### src/rtl/crossbar_arb.sv
// N_IN x N_OUT crossbar with a round-robin arbiter and one registered beat per output.
// Input beats carry a destination mask and may be delivered to several outputs over several cycles.
module crossbar_arb #(
  parameter int N_IN    = 8,
  parameter int N_OUT   = 8,
  parameter int DW_DATA = 32,
  localparam int DW_SRC = (N_IN > 1) ? $clog2(N_IN) : 1
) (
  input  logic                     clk,
  input  logic                     rst,
  input  logic [N_IN-1:0]          in_valid,
  input  logic [N_IN*DW_DATA-1:0]  in_data,
  input  logic [N_IN*N_OUT-1:0]    in_dst,
  output logic [N_IN-1:0]          in_ready,
  output logic [N_OUT-1:0]         out_valid,
  output logic [N_OUT*DW_DATA-1:0] out_data,
  output logic [N_OUT*DW_SRC-1:0]  out_src,
  input  logic [N_OUT-1:0]         out_ready
);

  // Handshake: a beat moves on a posedge where valid && ready. A source holds
  // data/mask while valid && !ready; an output holds its beat until it transfers.
  logic [DW_DATA-1:0] dat       [N_IN];
  logic [N_OUT-1:0]   dst       [N_IN];
  logic [N_OUT-1:0]   done      [N_IN];
  logic [N_OUT-1:0]   remaining [N_IN];
  logic [N_OUT-1:0]   served    [N_IN];
  logic [N_IN-1:0]    req       [N_OUT];
  logic [DW_SRC-1:0]  ptr       [N_OUT];
  logic [DW_SRC-1:0]  gnt_idx   [N_OUT];
  logic [N_OUT-1:0]   free;
  logic [N_OUT-1:0]   gnt_vld;
  logic [N_OUT-1:0]   out_valid_r;
  logic [DW_DATA-1:0] out_data_r [N_OUT];
  logic [DW_SRC-1:0]  out_src_r  [N_OUT];

  always_comb begin
    for (int i = 0; i < N_IN; i++) begin
      dat[i]       = in_data[i*DW_DATA +: DW_DATA];
      dst[i]       = in_dst[i*N_OUT +: N_OUT];
      remaining[i] = dst[i] & ~done[i];
    end
  end

  always_comb begin
    for (int j = 0; j < N_OUT; j++) begin
      for (int i = 0; i < N_IN; i++) begin
        req[j][i] = in_valid[i] & remaining[i][j];
      end
    end
  end

  // Descending scan: the last hit is the lowest index, either overall (wrap case)
  // or at/after the pointer.
  always_comb begin : arb
    logic              hi_vld;
    logic              lo_vld;
    logic [DW_SRC-1:0] hi_idx;
    logic [DW_SRC-1:0] lo_idx;
    hi_vld = 1'b0;
    lo_vld = 1'b0;
    hi_idx = '0;
    lo_idx = '0;
    for (int j = 0; j < N_OUT; j++) begin
      free[j] = !out_valid_r[j] | out_ready[j];
      hi_vld  = 1'b0;
      lo_vld  = 1'b0;
      hi_idx  = '0;
      lo_idx  = '0;
      for (int i = N_IN - 1; i >= 0; i--) begin
        if (req[j][i]) begin
          lo_vld = 1'b1;
          lo_idx = DW_SRC'(i);
          if (DW_SRC'(i) >= ptr[j]) begin
            hi_vld = 1'b1;
            hi_idx = DW_SRC'(i);
          end
        end
      end
      gnt_vld[j] = free[j] & lo_vld;
      gnt_idx[j] = hi_vld ? hi_idx : lo_idx;
    end
  end

  always_comb begin
    for (int i = 0; i < N_IN; i++) begin
      served[i] = '0;
    end
    for (int j = 0; j < N_OUT; j++) begin
      for (int i = 0; i < N_IN; i++) begin
        if (gnt_vld[j] && (gnt_idx[j] == DW_SRC'(i))) begin
          served[i][j] = 1'b1;
        end
      end
    end
    for (int i = 0; i < N_IN; i++) begin
      in_ready[i] = rst & in_valid[i] & ((remaining[i] & ~served[i]) == '0);
    end
  end

  always_ff @(posedge clk) begin
    if (!rst) begin
      out_valid_r <= '0;
      for (int j = 0; j < N_OUT; j++) begin
        out_data_r[j] <= '0;
        out_src_r[j]  <= '0;
        ptr[j]        <= '0;
      end
      for (int i = 0; i < N_IN; i++) begin
        done[i] <= '0;
      end
    end else begin
      for (int j = 0; j < N_OUT; j++) begin
        if (gnt_vld[j]) begin
          out_valid_r[j] <= 1'b1;
          out_data_r[j]  <= dat[gnt_idx[j]];
          out_src_r[j]   <= gnt_idx[j];
          ptr[j]         <= (gnt_idx[j] == DW_SRC'(N_IN - 1)) ? '0 : gnt_idx[j] + 1'b1;
        end else if (out_ready[j]) begin
          out_valid_r[j] <= 1'b0;
        end
      end
      // A finished beat clears its history so the next beat starts from its full mask.
      for (int i = 0; i < N_IN; i++) begin
        done[i] <= in_ready[i] ? '0 : (done[i] | served[i]);
      end
    end
  end

  assign out_valid = out_valid_r;

  always_comb begin
    out_data = '0;
    out_src  = '0;
    for (int j = 0; j < N_OUT; j++) begin
      out_data[j*DW_DATA +: DW_DATA] = out_data_r[j];
      out_src[j*DW_SRC +: DW_SRC]    = out_src_r[j];
    end
  end

endmodule

### config.mk
export PLATFORM = ihp-sg13g2
export DESIGN_NAME = crossbar_arb
export DESIGN_NICKNAME = d
export VERILOG_FILES = /design/src/rtl/crossbar_arb.sv
export SDC_FILE = /design/constraint.sdc
export NUM_CORES = 1
export LEC_CHECK = 0
export ABC_CLOCK_PERIOD_IN_PS = 2660
export BUFFER_PORTS_ARGS = -buffer_cell sg13g2_buf_2
export CORE_AREA = 18 18 486 256
export DETAILED_ROUTE_END_ITERATION = 7
export DIE_AREA = 0 0 504 274
export GPL_TIMING_DRIVEN = 0
export PLACE_DENSITY = 0.95
export SYNTH_ARGS = -nofsm -noshare
export SYNTH_HDL_FRONTEND = slang
export SYNTH_SLANG_ARGS = --single-unit
### constraint.sdc
create_clock -name clk -period 2.66 [get_ports clk]
set_input_delay 0.266 -clock clk [delete_from_list [all_inputs] [get_ports clk]]
set_output_delay 0.266 -clock clk [all_outputs]
set_load 0.02 [all_outputs]
==> out/metrics.yaml, run 1 <==
yosys-top-cells-area: "dfrbpq_1, mux4_1, mux2_1"
syn2layout_area_growth_pct: 22.6
synth_flop_cell: "dfrbpq_1"
r2r-end: "done[1][2]"
grt_pass1_vias: 45100
crit_path_frequent_cell: "buf_1"
p_leak_nw: 2540
start_util_pct: 59.6
grt_antenna_before_repair: 2
rows: 62
min_path_type: "in -> reg"
max_clock_freq_ghz: 0.325
grt_pass1_wl_um: 429000
maxSlewViolCount: 0
finalHoldViolCount: 0
place_ws_ns: -1.14
finalPower_w: 0.0438
hp-start: "out_ready[0]"
n_fill_cell: 4320
route.metal4.wl_um: 74300
cts.path.max_buffers: 3
ys_ff_latch: 376
dr.pass1.iters: 8
cp.arrival_ns: 2.81
final_nets: 6188
synth_area_leader_cell: "dfrbpq_1"
clkTransAtPathRegs_ns: 0.03
seq_power_share_pct: 26.2
r2r_cells: 26
skew_ns: 0.0632
criticalPathCategory: "reg -> out"
synth_top_area_share_pct: 28.2
place_congestion: 0.844
place_inst: 5545
die_y_um: 274
hold_end: "out_valid[0]"
violations: "design-rule violations, negative setup slack"
timing.rr.start: "done[1][10]"
clockRootBuffer: "buf_16"
wl_um: 337000
grt_max_degree: 9
worstSkewPairLatency_ns: 0.40
regToRegSetupSlack_ns: -0.26
max_stage_delay_ns: 0.34
drt-initial-drc-count: 11200
drv_fanout: 0
p_comb_share_pct: 62.2
place_area_um2: 73700
ios: 634
die-width_um: 504
cts_tree: "built"
antenna_left: 0
required_ns: 2.39
holdPathStages: 4
drc: 102
syn_inst: 4479
final-instance-count-excl-fill: 5853
final_cell_mix: "buf_1, buf_2, nand2_1"
p_per_area_nw_per_um2: 548
status: "finished, violations left"
syn_area_um2: 65300
p_sw_share_pct: 42.5
grt-ovfl-total: 0
cts_buffers: 56
wl_metal2_um: 93300
tightestPinTransition_ns: 0.565
worst_setup_path_end_kind: "output pin"
layout_commonest_cell: "buf_1"
yosys_warnings: 1
yosysSeqAreaShare_pct: 28.2
die_area_um2: 138000
globalRouteTotalUtil_pct: 28.8
dpl.hpwl_um: 249000
synth.avg_cell_area_um2: 14.6
core_um2: 110000
period_needed_ns: 3.08
ys_types: 36
p_clk_share_pct: 11.6
n_tap_cell: 0
num_vias: 52200
cp_max_fo: 4
p_sw_w: 0.0186
wire_per_inst_um: 57.6
cp-start-kind: "flip-flop"
clock-sinks: 376
cp_cell_sequence: "nand3b_1, buf_2, o21ai_1, nand3_1, a21o_1, buf_1, buf_1, buf_1, buf_1, buf_1, buf_1, buf_1, a21oi_1, o21ai_1, a22oi_1, and4_1, buf_8, buf_16"
setup_ws_ns: -0.417
cap_violations: 0
period_share_pct: 116
finalSetupViolations: 106
htreeDepth: 3
internal_power_w: 0.0252
peakVddDrop_uv: 11700
wl_metal3_um: 122000
rsz0062_at_grt: "yes"
cp_slowest_cell: "a22oi_1"
cts-hold-fix-buffers: 0
viasPerCell: 8.91
slew_headroom_pct: 77.5
fin_area_um2: 80000
drive_gt1_share_pct: 17.1
portBuffers: 370
[worst max-delay path, delay by kind of cell, from the launching register on]
kind | cells | cell delay (ns)
and+or+nand+nor | 3 | 0.61
AOI/OAI and AO/OA | 5 | 0.79
DFF | 1 | 0.19
buffers and inverters | 10 | 0.84
[worst max-delay path by stage]
stage / startpoint / to / slack [ns] / cells past startpoint
global placement: in_valid[1] / in_ready[3] / -0.13 / 14
floorplan: in_valid[1] / in_ready[7] / 0.56 / 15
CTS: done[0][2] / in_ready[4] / -0.14 / 14
global route: ptr[0][4] / in_ready[6] / -0.45 / 19
finish: done[1][25] / in_ready[6] / -0.42 / 18
detailed placement: in_valid[4] / out_data_r[1][8] / -1.14 / 21
[logic make-up after synthesis]
logic type	share of synthesized area (%)
multiplexers	22.0
AO/OA/AOI/OAI	12.6
buffers and inverters	11.6
other	0.0111
flip-flops	28.2
XOR/XNOR	0.222
AND/OR/NAND/NOR	25.3
[state kept, by name, summed over array words and instances, names as in the netlist]
register	cells
done	64
out_data_r	256
out_src_r	24
out_valid	8
ptr	24
[cell type report]
type	count	area [um2]	share of cell area [%]
clock buffers	57	2590	3.23
flip-flops and latches	376	18400	23.0
plain buffers	736	6880	8.59
repair buffers	967	9020	11.3
tie cells	376	2730	3.41
diodes	4	21.8	0.0272
inverters	104	566	0.707
multi-input cells	3233	39800	49.7
[power groups by stage]
stage,clock network (W),registers [W],logic [W]
3_3_place_gp,0,0.0113,0.0214
2_1_floorplan,0,0.0120,0.0143
4_1_cts,0.00494,0.0114,0.0243
3_5_place_dp,0,0.0114,0.0231
5_1_grt,0.00516,0.0116,0.0269
6_report,0.00508,0.0115,0.0273
[layer usage]
layer   up-vias  global-route usage [%]  share of wire (%)
Metal2    21400                    49.3                 28
Metal1    18600                       -                  -
Metal3     8415                    43.6                 36
Metal4     3747                    13.1                 22
Metal5        -                    9.82                 14
[metrics by stage]
| step | hold slack [ns] | TNS (ns) | util, % |
|---|---|---|---|
| after detailed placement | 0.278 | -120.34 | 67.3 |
| after floorplan | 0.270 | 0 | - |
| after CTS | 0.202 | -0.716 | 71.9 |
| after global placement | 0.274 | -0.353 | 65.1 |
| final | 0.225 | -10.33 | 73.0 |
| after global routing | 0.229 | -7.74 | 73.0 |
[cell usage after synthesis (all sizes together), types with 97 or more instances]
| cell type | instances |
|---|---|
| dfrbpq | 376 |
| mux2 | 230 |
| nand3 | 297 |
| nor2b | 123 |
| mux4 | 268 |
| nor3 | 159 |
| nor2 | 510 |
| o21ai | 382 |
| a21o | 97 |
| a221oi | 122 |
| nand2 | 510 |
| a21oi | 151 |
| buf | 765 |
| inv | 104 |
[what timing repair did]
item	CTS	global route
setup buffers	216	117
gates cloned	0	0
pin swaps	96	94
gates resized for setup	192	177
setup endpoints to repair	194	209
No activity file was read; power rests on OpenSTA's default activity.
==> run 2, diff against run 1 <==
--- a/config.mk
+++ b/config.mk
@@ -7,11 +7,11 @@
 export LEC_CHECK = 0
 export ABC_CLOCK_PERIOD_IN_PS = 2660
 export BUFFER_PORTS_ARGS = -buffer_cell sg13g2_buf_2
-export CORE_AREA = 18 18 486 256
+export CORE_AREA = 18 18 630 328
 export DETAILED_ROUTE_END_ITERATION = 7
-export DIE_AREA = 0 0 504 274
+export DIE_AREA = 0 0 648 346
 export GPL_TIMING_DRIVEN = 0
-export PLACE_DENSITY = 0.95
+export PLACE_DENSITY = 0.65
 export SYNTH_ARGS = -nofsm -noshare
 export SYNTH_HDL_FRONTEND = slang
 export SYNTH_SLANG_ARGS = --single-unit
==> run 2 against run 1 <==
  * The run ends with negative setup slack unresolved
  * Clock skew shrank 0.033 ns
  * Sequential cell count is the same
  * Core utilization shrank 30 points
  * Total power shrank 2.2%
  * Wire length grew 2.4%
  * First-iteration DRC count shrank 44%
  * Sequential share of layout area grew 0.095 points
  * Non-clock buffer count shrank 11
  * Cell area shrank 0.46%
  * Critical path type is now in -> out
  * Critical endpoint is now in_ready[2]
==> out/metrics.yaml, run 2 (same netlist as run 1, synthesis figures left out) <==
final_cell_mix: "buf_1, buf_2, nand2_1, nor2_1, o21ai_1"
worstSkewPairLatency_ns: 0.34  # -0.06 ns
holdPathStages: 3  # -1
n_tap_cell: 0  # unchanged
portBuffers: 370  # unchanged
syn2layout_area_growth_pct: 22.0
required_ns: 2.39  # about the same
drive_gt1_share_pct: 16.4  # -0.67 points
grt_pass1_wl_um: 443000  # +3.1%
start_util_pct: 34.9  # -25 points
cp_top_family: "buffers and inverters"
htreeDepth: 3  # unchanged
globalRouteTotalUtil_pct: 18.9  # -9.9 points
cap_violations: 0  # unchanged
top_regs: "out_data_r (256), done (64)"
die_area_um2: 224000  # +62%
criticalPathCategory: "in -> out"
peakVddDrop_uv: 11000  # -5.7%
final_nets: 6177  # -0.18%
largest_reg_flops: 256  # unchanged
cts_tree: "built"
hold_end: "out_valid[3]"
n_fill_cell: 11700  # +170%
cp.arrival_ns: 2.81  # about the same
hp-start: "out_ready[3]"
finalHoldViolCount: 0  # unchanged
drc: 0  # -100%
cts.path.max_buffers: 3  # unchanged
grt_antenna_before_repair: 8  # +6
worst_setup_path_end_kind: "output pin"
grt_max_degree: 9  # unchanged
dr.pass1.iters: 6  # -2
finalSetupViolations: 77  # -27%
dpl.hpwl_um: 284000  # +14%
path_depth: 17  # -1
status: "finished, violations left"
cp_slowest_cell: "nand3b_1"
num_vias: 45100  # -14%
drt-initial-drc-count: 6302  # -44%
largest-register: "out_data_r"
grt-ovfl-total: 0  # unchanged
r2r-end: "done[1][1]"
period_needed_ns: 3.08  # +0.00121 ns
regToRegSetupSlack_ns: -0.27  # about the same
clkTransAtPathRegs_ns: 0.03  # about the same
r2r_cells: 31  # +19%
cp_max_fo: 8  # +4
drv_fanout: 0  # unchanged
die_y_um: 346  # +26%
place_congestion: 0.777  # -7.9%
fin_setup_tns_ns: -7.39  # +2.95 ns
violations: "negative setup slack"
ios: 634  # unchanged
antenna_left: 0  # unchanged
clockRootBuffer: "buf_16"
viasPerCell: 7.71  # -13%
layout_commonest_cell: "buf_1"
clock-sinks: 376  # unchanged
setup_ws_ns: -0.418  # -0.00121 ns
crit_path_frequent_cell: "buf_8"
cp-start-kind: "input port"
max_clock_freq_ghz: 0.325  # about the same
p_leak_nw: 7160  # +180%
cp_cell_sequence: "buf_8, buf_1, nand3b_1, buf_2, o21ai_1, a22oi_1, and2_1, a221oi_1, buf_2, buf_1, buf_8, buf_8, buf_16, nand2_2, a221oi_1, and4_2, buf_8"
core_um2: 187000  # +71%
period_share_pct: 116  # about the same
cts-hold-fix-buffers: 0  # unchanged
cts_buffers: 56  # unchanged
maxSlewViolCount: 0  # unchanged
min_path_type: "in -> reg"
max_stage_delay_ns: 0.29  # -0.05 ns
wl_um: 346000  # +2.4%
tightestPinTransition_ns: 0.785  # +0.220 ns
p_per_area_nw_per_um2: 539  # -1.7%
wire_per_inst_um: 59.1  # +2.6%
rsz0062_at_grt: "yes"
critical_path_buf_inv_count: 9  # -1
die-width_um: 648  # +29%
skew_ns: 0.0307  # -0.0326 ns
slew_headroom_pct: 68.7  # -8.8 points
grt_pass1_vias: 42200  # -6.3%
timing.rr.start: "done[0][9]"
hold_slack_ns: 0.224  # -0.00101 ns
rows: 81  # +31%
[run 2: cell count changes in the layout (fill, tap and decap cells not counted), moves of 6 or more]
| cell | delta |
|---|---|
| nor3_1 | -6 |
| nand2_1 | -6 |
| buf_1 | +15 |
| nor2b_1 | +6 |
| nor2b_2 | -6 |
| buf_2 | -16 |
| nor3_2 | +6 |
| nand2_2 | +6 |
[run 2: how the worst max path moves through the flow]
stage / from / endpoint / slack, ns
2_1_floorplan: in_valid[1] / in_ready[7] / 0.56
3_3_place_gp: in_valid[7] / in_ready[4] / -0.26
3_5_place_dp: in_valid[6] / out_data_r[1][12] / -1.05
4_1_cts: done[1][30] / in_ready[4] / -0.26
5_1_grt: done[0][2] / in_ready[4] / -0.43
6_report: in_valid[0] / in_ready[2] / -0.42
[run 2: through the flow]
stage                     setup slack, ns  area, um2  utilization [%]  power [W]  cells
final                              -0.418      79700             42.5     0.0429   5843
after global routing               -0.428      79700             42.5     0.0436   5842
after CTS                          -0.259      79300             42.3     0.0415   5826
after detailed placement            -1.05      73700             39.4     0.0354   5545
after global placement             -0.256      71400             38.1     0.0341   5224
after floorplan                     0.559      68000                -     0.0263   4854
[run 2: worst reg2reg max path: cells and delay by family, from the launching register on]
family                 cells  stage delay (ns)
AO/OA/AOI/OAI              2             0.18
buffers and inverters     23             1.66
flip-flops                 1             0.19
AND/OR/NAND/NOR            6             0.76
[run 2: cell type report]
class / instances / area [um2] / area share [%]
Inverter: 104 / 566 / 0.711
Tie cell: 376 / 2730 / 3.43
Buffer: 746 / 6980 / 8.76
Antenna cell: 5 / 27.2 / 0.0342
Clock buffer: 57 / 2590 / 3.25
Multi-Input combinational cell: 3233 / 39800 / 49.9
Timing Repair Buffer: 946 / 8590 / 10.8
Sequential cell: 376 / 18400 / 23.1
[run 2: power breakdown]
part	internal, W	switching (W)
sequential	0.0105	0.000983
combinational	0.0114	0.0149
clock	0.00312	0.00197
[run 2: repair_timing]
item,4_1_cts,5_1_grt
pin swaps,106,90
resized for setup,226,90
endpoints found under the setup margin,229,166
setup buffers,250,73
[run 2: metal layers]
layer | vias up | routed length [um] | track usage [%]
Metal5 | - | 32200 | 5.17
Metal4 | 1340 | 44100 | 4.25
Metal3 | 4765 | 156000 | 32.7
Metal2 | 20400 | 113000 | 33.3
Metal1 | 18600 | - | -
